$ cat src/rtl/fetch_queue.sv
// Fetch stage: owns the PC, keeps one imem request in flight, and buffers {pc, word} pairs for decode.
// Optional FETCH_PERF_EN adds saturating perf_fetched / perf_stall counters.
module fetch_queue #(
    parameter int              XLEN     = 32,
    parameter int              DEPTH    = 4,
    parameter logic [XLEN-1:0] RESET_PC = '0
) (
    input  logic                    clk,
    input  logic                    reset,
    output logic                    imem_req,
    output logic [XLEN-1:0]         imem_addr,
    input  logic                    imem_valid,
    input  logic [31:0]             imem_rdata,
    input  logic                    redirect,
    input  logic [XLEN-1:0]         redirect_pc,
    output logic                    inst_valid,
    output logic [31:0]             inst,
    output logic [XLEN-1:0]         inst_pc,
    input  logic                    inst_ready,
`ifdef FETCH_PERF_EN
    output logic [31:0]             perf_fetched,
    output logic [31:0]             perf_stall,
`endif
    output logic [$clog2(DEPTH):0]  queue_count
);
    localparam int PTR_W = $clog2(DEPTH);
    localparam int CNT_W = PTR_W + 1;
    localparam logic [CNT_W-1:0] FULL = CNT_W'(DEPTH);

    typedef enum logic [1:0] {IDLE, WAIT, DISCARD} state_t;
    typedef struct packed {
        logic [XLEN-1:0] pc;
        logic [31:0]     word;
    } entry_t;

    state_t            state, state_nxt;
    logic [XLEN-1:0]   pc, req_pc;
    logic [PTR_W-1:0]  rd_ptr, wr_ptr;
    logic [CNT_W-1:0]  count;
    entry_t            mem [DEPTH];
    logic              issue, push, pop;

    // Redirect overrides every other action in its cycle.
    assign issue = (state == IDLE) && !redirect && (count < FULL);
    assign push  = (state == WAIT) && imem_valid && !redirect;
    assign pop   = inst_valid && inst_ready && !redirect;

    always_ff @(posedge clk or posedge reset) begin
        if (reset) state <= IDLE;
        else       state <= state_nxt;
    end

    always_comb begin
        state_nxt = state;
        case (state)
            IDLE:    if (issue) state_nxt = WAIT;
            // A redirect without the response leaves a stale word to drop.
            WAIT:    if (imem_valid) state_nxt = IDLE;
                     else if (redirect) state_nxt = DISCARD;
            DISCARD: if (imem_valid) state_nxt = IDLE;
            default: state_nxt = IDLE;
        endcase
    end

    always_comb begin
        imem_req   = issue && !reset;
        inst_valid = (count != '0);
        inst       = inst_valid ? mem[rd_ptr].word : '0;
        inst_pc    = inst_valid ? mem[rd_ptr].pc   : '0;
    end

    assign imem_addr   = pc;
    assign queue_count = count;

    always_ff @(posedge clk or posedge reset) begin
        if (reset) begin
            pc     <= RESET_PC;
            req_pc <= RESET_PC;
        end else if (redirect) begin
            pc <= {redirect_pc[XLEN-1:2], 2'b00};
        end else if (issue) begin
            req_pc <= pc;
            pc     <= pc + XLEN'(4);
        end
    end

    always_ff @(posedge clk or posedge reset) begin
        if (reset) begin
            rd_ptr <= '0;
            wr_ptr <= '0;
            count  <= '0;
        end else if (redirect) begin
            rd_ptr <= '0;
            wr_ptr <= '0;
            count  <= '0;
        end else begin
            if (push) wr_ptr <= wr_ptr + 1'b1;
            if (pop)  rd_ptr <= rd_ptr + 1'b1;
            if (push && !pop)      count <= count + 1'b1;
            else if (!push && pop) count <= count - 1'b1;
        end
    end

    // Storage needs no reset; count gates every read.
    always_ff @(posedge clk) begin
        if (push) mem[wr_ptr] <= '{pc: req_pc, word: imem_rdata};
    end

`ifdef FETCH_PERF_EN
    always_ff @(posedge clk or posedge reset) begin
        if (reset) begin
            perf_fetched <= '0;
            perf_stall   <= '0;
        end else begin
            if (push && perf_fetched != '1)
                perf_fetched <= perf_fetched + 32'd1;
            if (inst_ready && !inst_valid && perf_stall != '1)
                perf_stall <= perf_stall + 32'd1;
        end
    end
`endif

endmodule
$ cat config.mk
export PLATFORM = asap7
export DESIGN_NAME = fetch_queue
export DESIGN_NICKNAME = d
export VERILOG_FILES = /design/src/rtl/fetch_queue.sv
export SDC_FILE = /design/constraint.sdc
export NUM_CORES = 1
export LEC_CHECK = 0
export ABC_AREA = 1
export BUFFER_PORTS_ARGS = -buffer_cell BUFx2_ASAP7_75t_R
export CORE_UTILIZATION = 45
export CORNER = TC
export DETAILED_ROUTE_END_ITERATION = 10
export GPL_ROUTABILITY_DRIVEN = 1
export PLACE_DENSITY = 0.65
export SYNTH_ARGS = -nofsm -noshare
export SYNTH_HDL_FRONTEND = slang
export SYNTH_SLANG_ARGS = --single-unit
export TNS_END_PERCENT = 50
$ cat constraint.sdc
# times in ps, capacitances in fF
create_clock -name clk -period 880 [get_ports clk]
set_input_delay 132 -clock clk [delete_from_list [all_inputs] [get_ports clk]]
set_output_delay 132 -clock clk [all_outputs]
set_load 1 [all_outputs]
# After elaboration in Yosys (flattened, before gate mapping)
# Memories as Yosys holds them, arrays and structs flattened.
# Cells that the tools add are included.
word_totals:
  reg_bits: 73
  mem_count: 1
  wordCells: 58
  mem_bits_rw: 256
  inputBits: 69
classes:
  n_bitwise: 1
  reduce_logical: 21
  n_mux: 18
  n_eq_ne: 5
  order_cmp: 1
  n_addsub: 5
memory_table:
  columns: ["name", "depth", "width", "read_ports", "rd_clocked_by_memory_dff", "wr", "line", "source"]
  rows:
  - ["mem", 4, 64, 1, 0, 1, "40", "entry_t mem [DEPTH];"]
ops:
  columns: ["operator", "count"]
  rows:
  - ["2-to-1 mux 32 bit", 4]
  - ["adder 32 x 3 -> 32 bit, second input constant", 1]
  - ["2-to-1 mux 2 bit", 8]
  - ["logical AND 1 bit", 9]
  - ["2-to-1 mux 3 bit", 3]
  - ["case mux 2 bit (3 select lines)", 1]
  - ["nonzero test 2 bit", 3]
  - ["nonzero test 3 bit", 2]
  - ["adder 2 x 1 -> 2 bit, second input constant", 2]
  - ["zero test 1 bit", 4]
  - ["!= test 2 bit, second input constant", 2]
  - ["adder 3 x 1 -> 3 bit, second input constant", 1]
  - ["< comparator 3 bit, second input constant", 1]
  - ["!= test 3 bit, second input constant", 1]
  - ["AND reduction 3 bit", 1]
  - ["subtractor 3 x 1 -> 3 bit, second input constant", 1]
  - ["== test 2 x 1 -> 1 bit, second input constant", 1]
  - ["== test 2 bit, second input constant", 1]
  - ["zero test 2 bit", 1]
  - ["2-to-1 mux 1 bit", 2]
  - ["AND reduction 2 bit", 1]
  - ["inverter 1 bit", 1]

# Depth between registers and ports, before layout
# Gate-level depths: netlist of the first run.
logic_depth:
  depth_word: 8
  mapped_depth: 9

# Worst setup path after synthesis of the first run
# OpenSTA, ideal clock, no wires.
synth_path:
  path_type: "input to output"
  startpoint: "input port reset"
  endpoint: "output port imem_req"
  setup_slack_ps: 353.2
  arrival_time_ps: 394.8
  n_path_buf: 0
  t_required_ps: 748.0
  stages: 2
  path_cell_list: "INVx1 AND3x1"
synth_between:
  elab_chain_len: 2
synth_lines:
  columns: ["item", "line", "source"]
  rows:
  - ["from (decl)", "9", "input logic reset,"]
  - ["zero test 1 bit (no source line)", null, null]
  - ["logical AND 1 bit", "66", "imem_req = issue && !reset;"]
  - ["to (decl)", "10", "output logic imem_req,"]
# No other way between the ends.

# Final worst setup path of the first run
layout_path:
  startpoint: "register rd_ptr[0]"
  endpoint: "output port inst[25]"
layout_between:
  elab_chain_len: 2
layout_lines:
  columns: ["item", "line", "source"]
  rows:
  - ["from (decl)", "38", "logic [PTR_W-1:0] rd_ptr, wr_ptr;"]
  - ["from (signal assigned)", "98", "if (pop) rd_ptr <= rd_ptr + 1'b1;"]
  - ["memory read (4 x 64 bit)", null, null]
  - ["2-to-1 mux 32 bit", "68", "inst = inst_valid ? mem[rd_ptr].word : '0;"]
  - ["to (decl)", "17", "output logic [31:0] inst,"]
# No other way between the ends.

==> metrics.json, run 1 <==
{
  "leakagePower": {"value": 196.5, "unit": "nW"},
  "layout_common_cells": {"value": "AO21x1_ASAP7_75t_R (372), DFFHQNx1_ASAP7_75t_R (248), BUFx2_ASAP7_75t_R (170)"},
  "async_reset_ff_share": {"value": 21.77, "unit": "%"},
  "groute.usage.overall": {"value": 9.314, "unit": "%"},
  "detailedRoute.firstIterationViolations": {"value": 290},
  "path_cells": {"value": "BUFx6f > INVx3 > BUFx3 > AO21x1 > AO21x1 > AOI21x1 > BUFx2"},
  "timing.max_slew.rel_slack": {"value": 1.089, "unit": "%"},
  "synthesis.instances": {"value": 1621},
  "m2Wirelength": {"value": 1.884, "unit": "mm"},
  "path_max_fanout": {"value": 128},
  "layout-area-overhead-vs-synth": {"value": 7.616, "unit": "%"},
  "synthDominantAreaCellType": {"value": "DFFHQNx1_ASAP7_75t_R"},
  "m3RoutedLength": {"value": 2.177, "unit": "mm"},
  "hold_path.class": {"value": "register to register"},
  "effective_utilization_at_floorplan": {"value": 45.53, "unit": "%"},
  "numClockSinks": {"value": 317},
  "viasPerCell": {"value": 7.543},
  "syn_area": {"value": 219.4, "unit": "um2"},
  "crit-reg2reg-launch": {"value": "wr_ptr[0]$_DFFE_PP0P_"},
  "timing.hold.worst.start": {"value": "mem[1][34]$_DFFE_PP_"},
  "globalRouteOverflowTotal": {"value": 0},
  "hold_ws": {"value": 52.38, "unit": "ps"},
  "ff2ff_setup_slack": {"value": 347, "unit": "ps"},
  "grt_pass1_vias": {"value": 13420},
  "drtPass1Iterations": {"value": 4},
  "setup.worst_path.class": {"value": "register to output pin"},
  "finalSetupTns": {"value": 0, "unit": "ps"},
  "final_period_minus_worst_setup_slack": {"value": 750.1, "unit": "ps"},
  "dieHeight": {"value": 24.08, "unit": "um"},
  "antenna_left": {"value": 0},
  "setup.worst_path.end_class": {"value": "output pin"},
  "yosysWarningCount": {"value": 1},
  "worst-slew-pin-transition": {"value": 316.5, "unit": "ps"},
  "final_layout_size_suffix_gt1_share": {"value": 24.11, "unit": "%"},
  "grt_setup_unrepaired": {"value": "no"},
  "clk_pin_slew": {"value": 17, "unit": "ps"},
  "synthTopCellsByArea": {"value": "DFFHQNx1_ASAP7_75t_R (33%), AO21x1_ASAP7_75t_R (15%), DFFASRHQNx1_ASAP7_75t_R (12%)"},
  "max-cap-violations": {"value": 0},
  "synth_largest_type_area_fraction": {"value": 32.96, "unit": "%"},
  "r2r_end": {"value": "mem[1][35]$_DFFE_PP_"},
  "h-tree-depth": {"value": 1},
  "cp_top_family": {"value": "buffers and inverters"},
  "fp.dieArea": {"value": 579.8, "unit": "um2"},
  "via_count": {"value": 14610},
  "layout.cells.most_common": {"value": "AO21x1_ASAP7_75t_R"},
  "num-nets-final": {"value": 1833},
  "detailed_place.area": {"value": 229.0, "unit": "um2"},
  "max-vdd-ir-drop": {"value": 4.577, "unit": "mV"},
  "dr_wl_m4": {"value": 392, "unit": "um"},
  "finalHoldViolations": {"value": 0},
  "hold_end": {"value": "mem[1][34]$_DFFE_PP_"},
  "cts_made_buffers": {"value": 18},
  "status": {"value": "complete, no violations"},
  "post-route-period-util": {"value": 85.24, "unit": "%"},
  "boundary_pins": {"value": 170},
  "remaining_design_rule_violation_count": {"value": 0},
  "gpl_wtd_cong": {"value": 0.5264},
  "grt_start_max_net_pins": {"value": 129},
  "finalWirelength": {"value": 4.553, "unit": "mm"},
  "core-area": {"value": 481.8, "unit": "um2"},
  "post_cts_resized": {"value": 0},
  "arrival": {"value": 618, "unit": "ps"},
  "clkLatencyLatePin": {"value": 88, "unit": "ps"},
  "dp_hpwl": {"value": 2.797, "unit": "mm"},
  "n_antenna_cell": {"value": 0},
  "finalInstanceArea": {"value": 236.1, "unit": "um2"},
  "fin_worst_skew": {"value": 7.699, "unit": "ps"},
  "synth_seq_cells": {"value": 317},
  "hold_path_depth": {"value": 1},
  "routedWlPerCell": {"value": 2.351, "unit": "um"},
  "synth.distinct_cells": {"value": 41},
  "portBuffers": {"value": 163},
  "root_buffer": {"value": "BUFx8_ASAP7_75t_R"},
  "critical_path_rt": {"value": 748, "unit": "ps"},
  "cts.repair_timing.setup_buffer_count": {"value": 0},
  "slowest_delay": {"value": 125, "unit": "ps"},
  "post-layout-total-power": {"value": 0.001724, "unit": "W"},
  "powerDensity": {"value": 7303, "unit": "nW/um2"},
  "setup_viol_count_final": {"value": 0},
  "grt_first_pass_wirelength": {"value": 7.124, "unit": "mm"},
  "max_freq": {"value": 1333, "unit": "MHz"},
  "tritoncts_clock_tree": {"value": "done"},
  "type_of_origin_of_the_critical_path": {"value": "register"},
  "fin_util": {"value": 49.00, "unit": "%"},
  "ys.flop_type": {"value": "DFFHQNx1_ASAP7_75t_R"},
  "rr_worst_depth": {"value": 5},
  "placement_rows": {"value": 81},
  "die_width": {"value": 24.08, "unit": "um"},
  "cp_common_cell": {"value": "AO21x1_ASAP7_75t_R"},
  "average_instance_area_after_synthesis": {"value": 0.1353, "unit": "um2"},
  "post_cts_hold_buffer_count": {"value": 0},
  "synth-seq-area-share": {"value": 44.89, "unit": "%"},
  "cp.buffers_inverters": {"value": 4},
  "clock_tree.buffer_depth": {"value": 3},
  "worst_path_max_delay_cell": {"value": "INVx3_ASAP7_75t_R"},
  "maxSlewViolCount": {"value": 0}
}
## cell type report
class | count | area [um2]
clock buffers | 31 | 7.057
clock inverters | 1 | 0.07290
fillers | 2492 | 245.7
inverters | 85 | 3.907
multi-input cells | 1089 | 105.0
flip-flops and latches | 317 | 98.47
well taps | 162 | 4.724
tie cells | 73 | 3.193
repair buffers | 179 | 13.63
## registers in the layout, summed over array words and instances, names as in the netlist
name         count
req_pc          30
rd_ptr           2
state            2
queue_count      3
imem_addr       30
wr_ptr           2
mem            248
## worst register-to-register path, stage delays in order (launching register included)
cell                     delay, ps
DFFASRHQNx1_ASAP7_75t_R        149
INVx2_ASAP7_75t_R              109
AND3x4_ASAP7_75t_R             111
BUFx3_ASAP7_75t_R               89
AND2x2_ASAP7_75t_R              46
AOI21x1_ASAP7_75t_R             12
## synth_stat cells, types with 2 or more instances
cell type / number
BUFx6f_ASAP7_75t_R: 11
XOR2x2_ASAP7_75t_R: 5
AND3x1_ASAP7_75t_R: 33
AND3x4_ASAP7_75t_R: 2
DFFHQNx1_ASAP7_75t_R: 248
BUFx12f_ASAP7_75t_R: 7
BUFx3_ASAP7_75t_R: 21
NAND3x1_ASAP7_75t_R: 4
OR2x2_ASAP7_75t_R: 2
NAND2x1_ASAP7_75t_R: 156
INVx2_ASAP7_75t_R: 4
NAND2x2_ASAP7_75t_R: 6
DFFASRHQNx1_ASAP7_75t_R: 69
AO21x2_ASAP7_75t_R: 20
OAI21x1_ASAP7_75t_R: 53
OA211x2_ASAP7_75t_R: 2
OR3x1_ASAP7_75t_R: 18
NOR2x2_ASAP7_75t_R: 3
BUFx4f_ASAP7_75t_R: 4
OAI22x1_ASAP7_75t_R: 2
AO22x1_ASAP7_75t_R: 14
OA21x2_ASAP7_75t_R: 125
AOI21x1_ASAP7_75t_R: 104
AO221x1_ASAP7_75t_R: 6
AO21x1_ASAP7_75t_R: 372
BUFx2_ASAP7_75t_R: 85
AND2x2_ASAP7_75t_R: 40
AND4x1_ASAP7_75t_R: 4
INVx1_ASAP7_75t_R: 79
NOR2x1_ASAP7_75t_R: 111
## per-layer routing
metal	share of wire, %	vias to the layer above	track usage [%]
M5	2.2	0	1.361
M6	0	0	0
M1	-	5670	-
M3	48	699	18.50
M4	8.6	94	2.295
M2	41	8148	23.33
M7	0	-	0
## stage by stage
| step | worst slack [ps] | instances |
|---|---|---|
| floorplan | 353.2 | 1692 |
| global placement | 251.2 | 1905 |
| detailed placement | 245.9 | 1905 |
| CTS | 149.8 | 1937 |
| global route | 108.9 | 1937 |
| finish | 129.9 | 1937 |
## kinds of logic (layout without fill, tap and decap cells)
group,Yosys count,count (layout),share of synthesized area [%]
adder cells (fa/ha/maj),1,1,0.09304
buffers and inverters,213,296,7.197
XOR/XNOR,6,6,0.4386
flip-flops,317,317,44.89
AND/OR/NAND/NOR,381,381,15.73
AO/OA/AOI/OAI,701,701,31.61
other,2,73,0.03988
## worst max-delay path by stage
stage | from | to | cells past startpoint
detailed placement | rd_ptr[0]$_DFFE_PP0P_ | inst[25] | 7
floorplan | reset | imem_req | 2
CTS | rd_ptr[0]$_DFFE_PP0P_ | inst[25] | 7
global route | rd_ptr[0]$_DFFE_PP0P_ | inst[27] | 7
global placement | rd_ptr[0]$_DFFE_PP0P_ | inst[25] | 7
finish | rd_ptr[0]$_DFFE_PP0P_ | inst[25] | 7
## where the power goes
group          switching, W  internal, W
logic              0.000330     0.000342
clock network      0.000146     0.000164
registers          0.000110     0.000633
total              0.000585      0.00114
Note: power is estimated with default switching activity, not from simulation.
==> run 2: changes to the inputs <==
--- a/config.mk
+++ b/config.mk
@@ -11,7 +11,7 @@
 export CORNER = TC
 export DETAILED_ROUTE_END_ITERATION = 10
 export GPL_ROUTABILITY_DRIVEN = 1
-export PLACE_DENSITY = 0.65
+export PLACE_DENSITY = 0.68
 export SYNTH_ARGS = -nofsm -noshare
 export SYNTH_HDL_FRONTEND = slang
 export SYNTH_SLANG_ARGS = --single-unit
==> constraint.sdc (replaced) <==
# times in ps, capacitances in fF
create_clock -name clk -period 610 [get_ports clk]
set_input_delay 91.5 -clock clk [delete_from_list [all_inputs] [get_ports clk]]
set_output_delay 91.5 -clock clk [all_outputs]
set_load 1 [all_outputs]
==> run 2 against run 1 <==
  * Worst setup slack got worse by 24 ps
  * Sequential cell count did not move
  * Register-to-register slack got worse by 200 ps
  * Combinational power rose by 45%
  * Global-route usage barely moved
  * Sequential share of layout area fell by 0.064 points
  * Utilization rose by 0.076 points
  * Largest cell class unchanged
  * Final area rose by 0.15%
  * Hold slack got worse by 36 ps
  * Clock skew fell by 0.38 ps
  * Cell count rose by 0.21%
  * First-iteration DRC count rose by 7.6%
==> metrics.json, run 2 (synthesis results as in run 1) <==
{
  "multiInputGateArea": {"value": 105.0, "unit": "um2", "change": "unchanged"},
  "num-nets-final": {"value": 1838, "change": "+0.27%"},
  "setup.worst_path.class": {"value": "register to output pin"},
  "cts.repair_timing.setup_buffer_count": {"value": 0, "change": "unchanged"},
  "max-cap-violations": {"value": 0, "change": "unchanged"},
  "globalRouteOverflowTotal": {"value": 0, "change": "unchanged"},
  "remaining_design_rule_violation_count": {"value": 0, "change": "unchanged"},
  "dp_hpwl": {"value": 2.854, "unit": "mm", "change": "+2.0%"},
  "final_layout_size_suffix_gt1_share": {"value": 24.28, "unit": "%", "change": "+0.17 points"},
  "max-vdd-ir-drop": {"value": 7.158, "unit": "mV", "change": "+56%"},
  "hold_path.class": {"value": "input port to register"},
  "finalSetupTns": {"value": 0, "unit": "ps", "change": "unchanged"},
  "dpl_worst_slack": {"value": 122.4, "unit": "ps", "change": "-123.5 ps"},
  "numClockSinks": {"value": 317, "change": "unchanged"},
  "finalWirelength": {"value": 4.569, "unit": "mm", "change": "+0.35%"},
  "worst-slew-pin-transition": {"value": 214.2, "unit": "ps", "change": "-102.3 ps"},
  "largest_reg_flops": {"value": 248, "change": "unchanged"},
  "drtPass1Iterations": {"value": 3, "change": "-1"},
  "critical_path_rt": {"value": 519, "unit": "ps", "change": "-230 ps"},
  "placed_cells": {"value": 1910, "change": "+0.26%"},
  "layout.cells.most_common": {"value": "AO21x1_ASAP7_75t_R"},
  "boundary_pins": {"value": 170, "change": "unchanged"},
  "grt_start_max_net_pins": {"value": 128, "change": "-0.78%"},
  "root_buffer": {"value": "BUFx8_ASAP7_75t_R"},
  "post-layout-total-power": {"value": 0.002475, "unit": "W", "change": "+44%"},
  "finalHoldViolations": {"value": 0, "change": "unchanged"},
  "setup_ws": {"value": 105.6, "unit": "ps", "change": "-24.32 ps"},
  "core-area": {"value": 481.8, "unit": "um2", "change": "unchanged"},
  "groute.usage.overall": {"value": 9.299, "unit": "%", "change": "-0.015 points"},
  "antenna_left": {"value": 0, "change": "unchanged"},
  "n_antenna_cell": {"value": 0, "change": "unchanged"},
  "routedWlPerCell": {"value": 2.354, "unit": "um", "change": "+0.14%"},
  "post_cts_hold_buffer_count": {"value": 0, "change": "unchanged"},
  "fin_worst_skew": {"value": 7.314, "unit": "ps", "change": "-0.3844 ps"},
  "layout_common_cells": {"value": "AO21x1_ASAP7_75t_R (372), DFFHQNx1_ASAP7_75t_R (248), BUFx2_ASAP7_75t_R (165)"},
  "tritoncts_clock_tree": {"value": "done"},
  "timing.max_slew.rel_slack": {"value": 33.07, "unit": "%", "change": "+32 points"},
  "maxSlewViolCount": {"value": 0, "change": "unchanged"},
  "post-route-period-util": {"value": 82.70, "unit": "%"},
  "grt_pass1_vias": {"value": 13650, "change": "+1.7%"},
  "post_cts_resized": {"value": 0, "change": "unchanged"},
  "portBuffers": {"value": 163, "change": "unchanged"},
  "path_max_fanout": {"value": 56, "change": "-56%"},
  "register_with_the_most_flip_flops": {"value": "mem"},
  "via_count": {"value": 14780, "change": "+1.2%"},
  "fillCellCount": {"value": 2434, "change": "-2.3%"},
  "gpl_wtd_cong": {"value": 0.5260, "change": "about the same"},
  "detailedRoute.firstIterationViolations": {"value": 312, "change": "+7.6%"},
  "fin_cells": {"value": 1941, "change": "+0.21%"},
  "fp.dieArea": {"value": 579.8, "unit": "um2", "change": "unchanged"},
  "layout-area-overhead-vs-synth": {"value": 7.782, "unit": "%"},
  "placement_rows": {"value": 81, "change": "unchanged"},
  "arrival": {"value": 413, "unit": "ps", "change": "-205 ps"},
  "dieHeight": {"value": 24.08, "unit": "um", "change": "unchanged"},
  "grt_setup_unrepaired": {"value": "no"},
  "seqCellArea": {"value": 98.47, "unit": "um2", "change": "unchanged"},
  "die_width": {"value": 24.08, "unit": "um", "change": "unchanged"},
  "leakagePower": {"value": 196.9, "unit": "nW", "change": "+0.22%"},
  "cts_made_buffers": {"value": 18, "change": "unchanged"},
  "setup.worst_path.end_class": {"value": "output pin"},
  "clkLatencyLatePin": {"value": 89, "unit": "ps", "change": "about the same"},
  "powerDensity": {"value": 10470, "unit": "nW/um2", "change": "+43%"},
  "effective_utilization_at_floorplan": {"value": 45.53, "unit": "%", "change": "unchanged"},
  "viasPerCell": {"value": 7.616, "change": "+0.97%"},
  "type_of_origin_of_the_critical_path": {"value": "register"},
  "final_period_minus_worst_setup_slack": {"value": 504.4, "unit": "ps"},
  "max_freq": {"value": 1982, "unit": "MHz"},
  "setup_viol_count_final": {"value": 0, "change": "unchanged"},
  "clock_tree.buffer_depth": {"value": 3, "change": "unchanged"},
  "clk_pin_slew": {"value": 17, "unit": "ps", "change": "about the same"},
  "h-tree-depth": {"value": 1, "change": "unchanged"},
  "status": {"value": "complete, no violations"},
  "grt_first_pass_wirelength": {"value": 7.150, "unit": "mm", "change": "+0.36%"}
}
## run 2: path summary, 6_finish.rpt
kind | from | end | slack [ps] | depth (start not counted)
worst max register to register | queue_count[2]$_DFFE_PP0P_ | imem_addr[11]$_DFFE_PP0P_ | 143 | 6
worst min-delay path | imem_valid | state[1]$_DFFE_PP0P_ | 17 | 2
worst max-delay path | rd_ptr[0]$_DFFE_PP0P_ | inst_pc[24] | 106 | 6
max in group asynchronous | reset | imem_addr[22]$_DFFE_PP0P_ | 457 | 3
worst min register to register | mem[1][58]$_DFFE_PP_ | mem[1][58]$_DFFE_PP_ | 52 | 1
min in group asynchronous | reset | req_pc[7]$_DFFE_PP0P_ | 21 | 2
## run 2: report_power, final
part | total (W) | switching (W) | internal (W)
Combinational | 0.000972 | 0.000481 | 0.000491
Clock | 0.000435 | 0.000217 | 0.000218
Sequential | 0.00107 | 0.000155 | 0.000913
## run 2: critical path: stages (launching register included)
cell and delay [ps]:
DFFASRHQNx1_ASAP7_75t_R 72, INVx3_ASAP7_75t_R 61, BUFx3_ASAP7_75t_R 75, AO21x1_ASAP7_75t_R 29, AO21x1_ASAP7_75t_R 18, AOI21x1_ASAP7_75t_R 13
BUFx2_ASAP7_75t_R 29
## run 2: routing by layer
metal / wire, um / track usage [%]
M4: 450 / 2.368
M2: 1826 / 22.87
M5: 96 / 1.354
M3: 2196 / 18.76
M6: 0 / 0
M7: 0 / 0
## run 2: layout make-up
cell class | count | area share (%)
Clock buffer | 24 | 2.639
Clock inverter | 7 | 0.3453
Inverter | 85 | 1.652
Multi-Input combinational cell | 1089 | 44.42
Sequential cell | 317 | 41.65
Tap cell | 162 | 1.998
Tie cell | 73 | 1.350
Timing Repair Buffer | 184 | 5.950
## run 2: metrics by stage
stage | hold WS (ps) | instance area [um2] | utilization [%]
3_5_place_dp | 52.95 | 229.4 | 47.61
2_1_floorplan | 51.25 | 222.5 | -
4_1_cts | 15.47 | 236.5 | 49.07
6_report | 16.68 | 236.5 | 49.07
3_3_place_gp | 52.33 | 229.4 | 47.61
5_1_grt | 13.09 | 236.5 | 49.07
==> run 3: changes to the inputs <==
==> constraint.sdc (replaced) <==
# times in ps, capacitances in fF
create_clock -name clk -period 420 [get_ports clk]
set_input_delay 63 -clock clk [delete_from_list [all_inputs] [get_ports clk]]
set_output_delay 63 -clock clk [all_outputs]
set_load 1 [all_outputs]
==> run 3 against run 2 <==
  * Global-route usage fell by 0.075 points
  * Hold slack lost 11 ps
  * Routed wire length is 2.1% higher
  * Sequential share of layout area shrank 1.2 points
  * Clock skew up 2.0 ps
  * Power rose by 49%
  * Cell count grew 3.2%
  * Critical path type unchanged
  * Critical endpoint is now inst_pc[12]
==> metrics.json, run 3 (synthesis results as in run 1) <==
{
  "detailedRoute.firstIterationViolations": {"value": 309, "change": "-0.96%"},
  "timing.max_slew.rel_slack": {"value": 4.451, "unit": "%", "change": "-29 points"},
  "critical_path.endpoint": {"value": "inst_pc[12]"},
  "path_max_fanout": {"value": 16, "change": "-71%"},
  "root_buffer": {"value": "BUFx8_ASAP7_75t_R"},
  "h-tree-depth": {"value": 1, "change": "unchanged"},
  "largest_reg_flops": {"value": 248, "change": "unchanged"},
  "grt_pass1_vias": {"value": 13580, "change": "-0.47%"},
  "grt_start_max_net_pins": {"value": 128, "change": "unchanged"},
  "globalRouteOverflowTotal": {"value": 0, "change": "unchanged"},
  "power.net_switching": {"value": 0.001262, "unit": "W", "change": "+48%"},
  "boundary_pins": {"value": 170, "change": "unchanged"},
  "cellInternalPower": {"value": 0.002433, "unit": "W", "change": "+50%"},
  "ff2ff_setup_slack": {"value": 25, "unit": "ps", "change": "-118 ps"},
  "clock_tree.buffer_depth": {"value": 3, "change": "unchanged"},
  "pwr-share-clk": {"value": 18.4, "unit": "%", "change": "+0.8 points"},
  "pwr-share-seq": {"value": 42.0, "unit": "%", "change": "-1.2 points"},
  "multiInputGateArea": {"value": 105.0, "unit": "um2", "change": "unchanged"},
  "power.share.combinational": {"value": 39.6, "unit": "%", "change": "+0.3 points"},
  "die_width": {"value": 24.08, "unit": "um", "change": "unchanged"},
  "setup_ws": {"value": 4.744, "unit": "ps", "change": "-100.8 ps"},
  "max-vdd-ir-drop": {"value": 7.403, "unit": "mV", "change": "+3.4%"},
  "setup_viol_count_final": {"value": 0, "change": "unchanged"},
  "register_with_the_most_flip_flops": {"value": "mem"},
  "max_freq": {"value": 2408, "unit": "MHz"},
  "finalWirelength": {"value": 4.663, "unit": "mm", "change": "+2.1%"},
  "finalHoldViolations": {"value": 0, "change": "unchanged"},
  "type_of_origin_of_the_critical_path": {"value": "register"},
  "hold_path.class": {"value": "input port to register"},
  "setup.worst_path.end_class": {"value": "output pin"},
  "viasPerCell": {"value": 7.424, "change": "-2.5%"},
  "dpl_worst_slack": {"value": 81.65, "unit": "ps", "change": "-40.72 ps"},
  "numClockSinks": {"value": 317, "change": "unchanged"},
  "clkLatencyLatePin": {"value": 90, "unit": "ps", "change": "about the same"},
  "clk_pin_slew": {"value": 19, "unit": "ps", "change": "+2 ps"},
  "crit-reg2reg-launch": {"value": "state[0]$_DFFE_PP0P_"},
  "final_layout_size_suffix_gt1_share": {"value": 26.83, "unit": "%", "change": "+2.5 points"},
  "powerDensity": {"value": 15190, "unit": "nW/um2", "change": "+45%"},
  "cts_made_buffers": {"value": 19, "change": "+1"},
  "fin_worst_skew": {"value": 9.338, "unit": "ps", "change": "+2.024 ps"},
  "status": {"value": "complete, no violations"},
  "placement_rows": {"value": 81, "change": "unchanged"},
  "gpl_wtd_cong": {"value": 0.5193, "change": "-1.3%"},
  "layout-area-overhead-vs-synth": {"value": 10.91, "unit": "%"},
  "tritoncts_clock_tree": {"value": "done"},
  "dieHeight": {"value": 24.08, "unit": "um", "change": "unchanged"},
  "rr_worst_depth": {"value": 7, "change": "+1"},
  "via_count": {"value": 14870, "change": "+0.60%"},
  "effective_utilization_at_floorplan": {"value": 45.53, "unit": "%", "change": "unchanged"},
  "fin_cells": {"value": 2003, "change": "+3.2%"},
  "maxSlewViolCount": {"value": 0, "change": "unchanged"},
  "num-nets-final": {"value": 1898, "change": "+3.3%"},
  "r2r_end": {"value": "mem[1][5]$_DFFE_PP_"},
  "final_period_minus_worst_setup_slack": {"value": 415.3, "unit": "ps"},
  "grt_first_pass_wirelength": {"value": 7.130, "unit": "mm", "change": "-0.28%"},
  "power.switching_fraction": {"value": 34.15, "unit": "%", "change": "-0.28 points"},
  "placed_cells": {"value": 1916, "change": "+0.31%"},
  "critical_path_rt": {"value": 357, "unit": "ps", "change": "-161 ps"},
  "startpoint": {"value": "rd_ptr[0]$_DFFE_PP0P_"},
  "fillCellCount": {"value": 2427, "change": "-0.29%"},
  "post-route-period-util": {"value": 98.87, "unit": "%"},
  "max-cap-violations": {"value": 0, "change": "unchanged"},
  "seqCellArea": {"value": 98.47, "unit": "um2", "change": "unchanged"},
  "remaining_design_rule_violation_count": {"value": 0, "change": "unchanged"},
  "portBuffers": {"value": 163, "change": "unchanged"},
  "leakagePower": {"value": 207.6, "unit": "nW", "change": "+5.4%"},
  "routedWlPerCell": {"value": 2.328, "unit": "um", "change": "-1.1%"},
  "layout.cells.most_common": {"value": "AO21x1_ASAP7_75t_R"},
  "fp.dieArea": {"value": 579.8, "unit": "um2", "change": "unchanged"},
  "n_antenna_cell": {"value": 0, "change": "unchanged"},
  "core-area": {"value": 481.8, "unit": "um2", "change": "unchanged"},
  "arrival": {"value": 352, "unit": "ps", "change": "-61 ps"},
  "antenna_left": {"value": 0, "change": "unchanged"},
  "grt_setup_unrepaired": {"value": "yes"},
  "groute.usage.overall": {"value": 9.224, "unit": "%", "change": "-0.075 points"},
  "layout_common_cells": {"value": "AO21x1_ASAP7_75t_R (372), DFFHQNx1_ASAP7_75t_R (248), BUFx2_ASAP7_75t_R (204)"},
  "setup.worst_path.class": {"value": "register to output pin"},
  "worst-slew-pin-transition": {"value": 305.8, "unit": "ps", "change": "+91.57 ps"},
  "hold_ws": {"value": 6.014, "unit": "ps", "change": "-10.66 ps"},
  "dp_hpwl": {"value": 2.827, "unit": "mm", "change": "-0.96%"},
  "drtPass1Iterations": {"value": 4, "change": "+1"}
}
-- run 3: cell types whose count changed in the layout (fill, tap and decap cells not counted), sizes merged --
cell / before / now
INV: 91 / 95
CKINVDC: 1 / 0
BUF: 208 / 267
-- run 3: how the worst min path moves through the flow --
stage	from	end	cells past startpoint
4_1_cts	imem_rdata[26]	mem[3][26]$_DFFE_PP_	2
6_report	redirect_pc[26]	imem_addr[26]$_DFFE_PP0P_	4
3_5_place_dp	mem[1][37]$_DFFE_PP_	mem[1][37]$_DFFE_PP_	1
5_1_grt	redirect_pc[20]	imem_addr[20]$_DFFE_PP0P_	4
2_1_floorplan	mem[1][36]$_DFFE_PP_	mem[1][36]$_DFFE_PP_	1
3_3_place_gp	mem[1][37]$_DFFE_PP_	mem[1][37]$_DFFE_PP_	1
-- run 3: timing repair --
item,4_1_cts,5_1_grt
endpoints found under the setup margin,40,60
resized for setup,3,14
gates cloned,0,4
pin swaps,0,0
setup buffers,0,10
hold buffers,37,2
hold endpoints to repair,109,5
-- run 3: final cells by class --
| class | instances | share of cell area (%) |
|---|---|---|
| tie cells | 73 | 1.312 |
| flip-flops and latches | 317 | 40.47 |
| clock buffers | 26 | 2.864 |
| well taps | 162 | 1.941 |
| inverters | 85 | 1.624 |
| multi-input cells | 1089 | 43.17 |
| clock inverters | 8 | 0.2996 |
| repair inverters | 2 | 0.05393 |
| repair buffers | 241 | 8.269 |
-- run 3: per-layer routing --
metal | vias up | GRT usage (%) | wire [um]
M7 | - | 0 | 0
M5 | 0 | 1.333 | 97
M2 | 8206 | 23.38 | 1919
M3 | 770 | 18.19 | 2200
M1 | 5801 | - | -
M6 | 0 | 0 | 0
M4 | 94 | 2.149 | 445
-- run 3: worst max-delay path, cell delays in order (launching register included) --
cell	delay [ps]
DFFASRHQNx1_ASAP7_75t_R	93
INVx5_ASAP7_75t_R	30
BUFx3_ASAP7_75t_R	41
AO21x1_ASAP7_75t_R	29
AO21x1_ASAP7_75t_R	24
AOI21x1_ASAP7_75t_R	15
BUFx2_ASAP7_75t_R	26
-- run 3: power by group through the flow --
stage / registers (W) / logic, W / clock network, W
global route: 0.00157 / 0.00155 / 0.000715
detailed placement: 0.00158 / 0.00143 / 0
floorplan: 0.00155 / 0.00111 / 0
CTS: 0.00155 / 0.00144 / 0.000688
global placement: 0.00158 / 0.00142 / 0
finish: 0.00155 / 0.00146 / 0.000681
-- run 3: stage by stage --
stage	TNS, ps	power [W]	instance area, um2	util (%)
6_report	0	0.003696	243.3	50.50
3_5_place_dp	0	0.003007	230.5	47.83
2_1_floorplan	0	0.002668	222.5	-
3_3_place_gp	0	0.002994	230.5	47.83
4_1_cts	-1.937	0.003678	240.9	50.00
5_1_grt	-89.62	0.003829	243.3	50.50
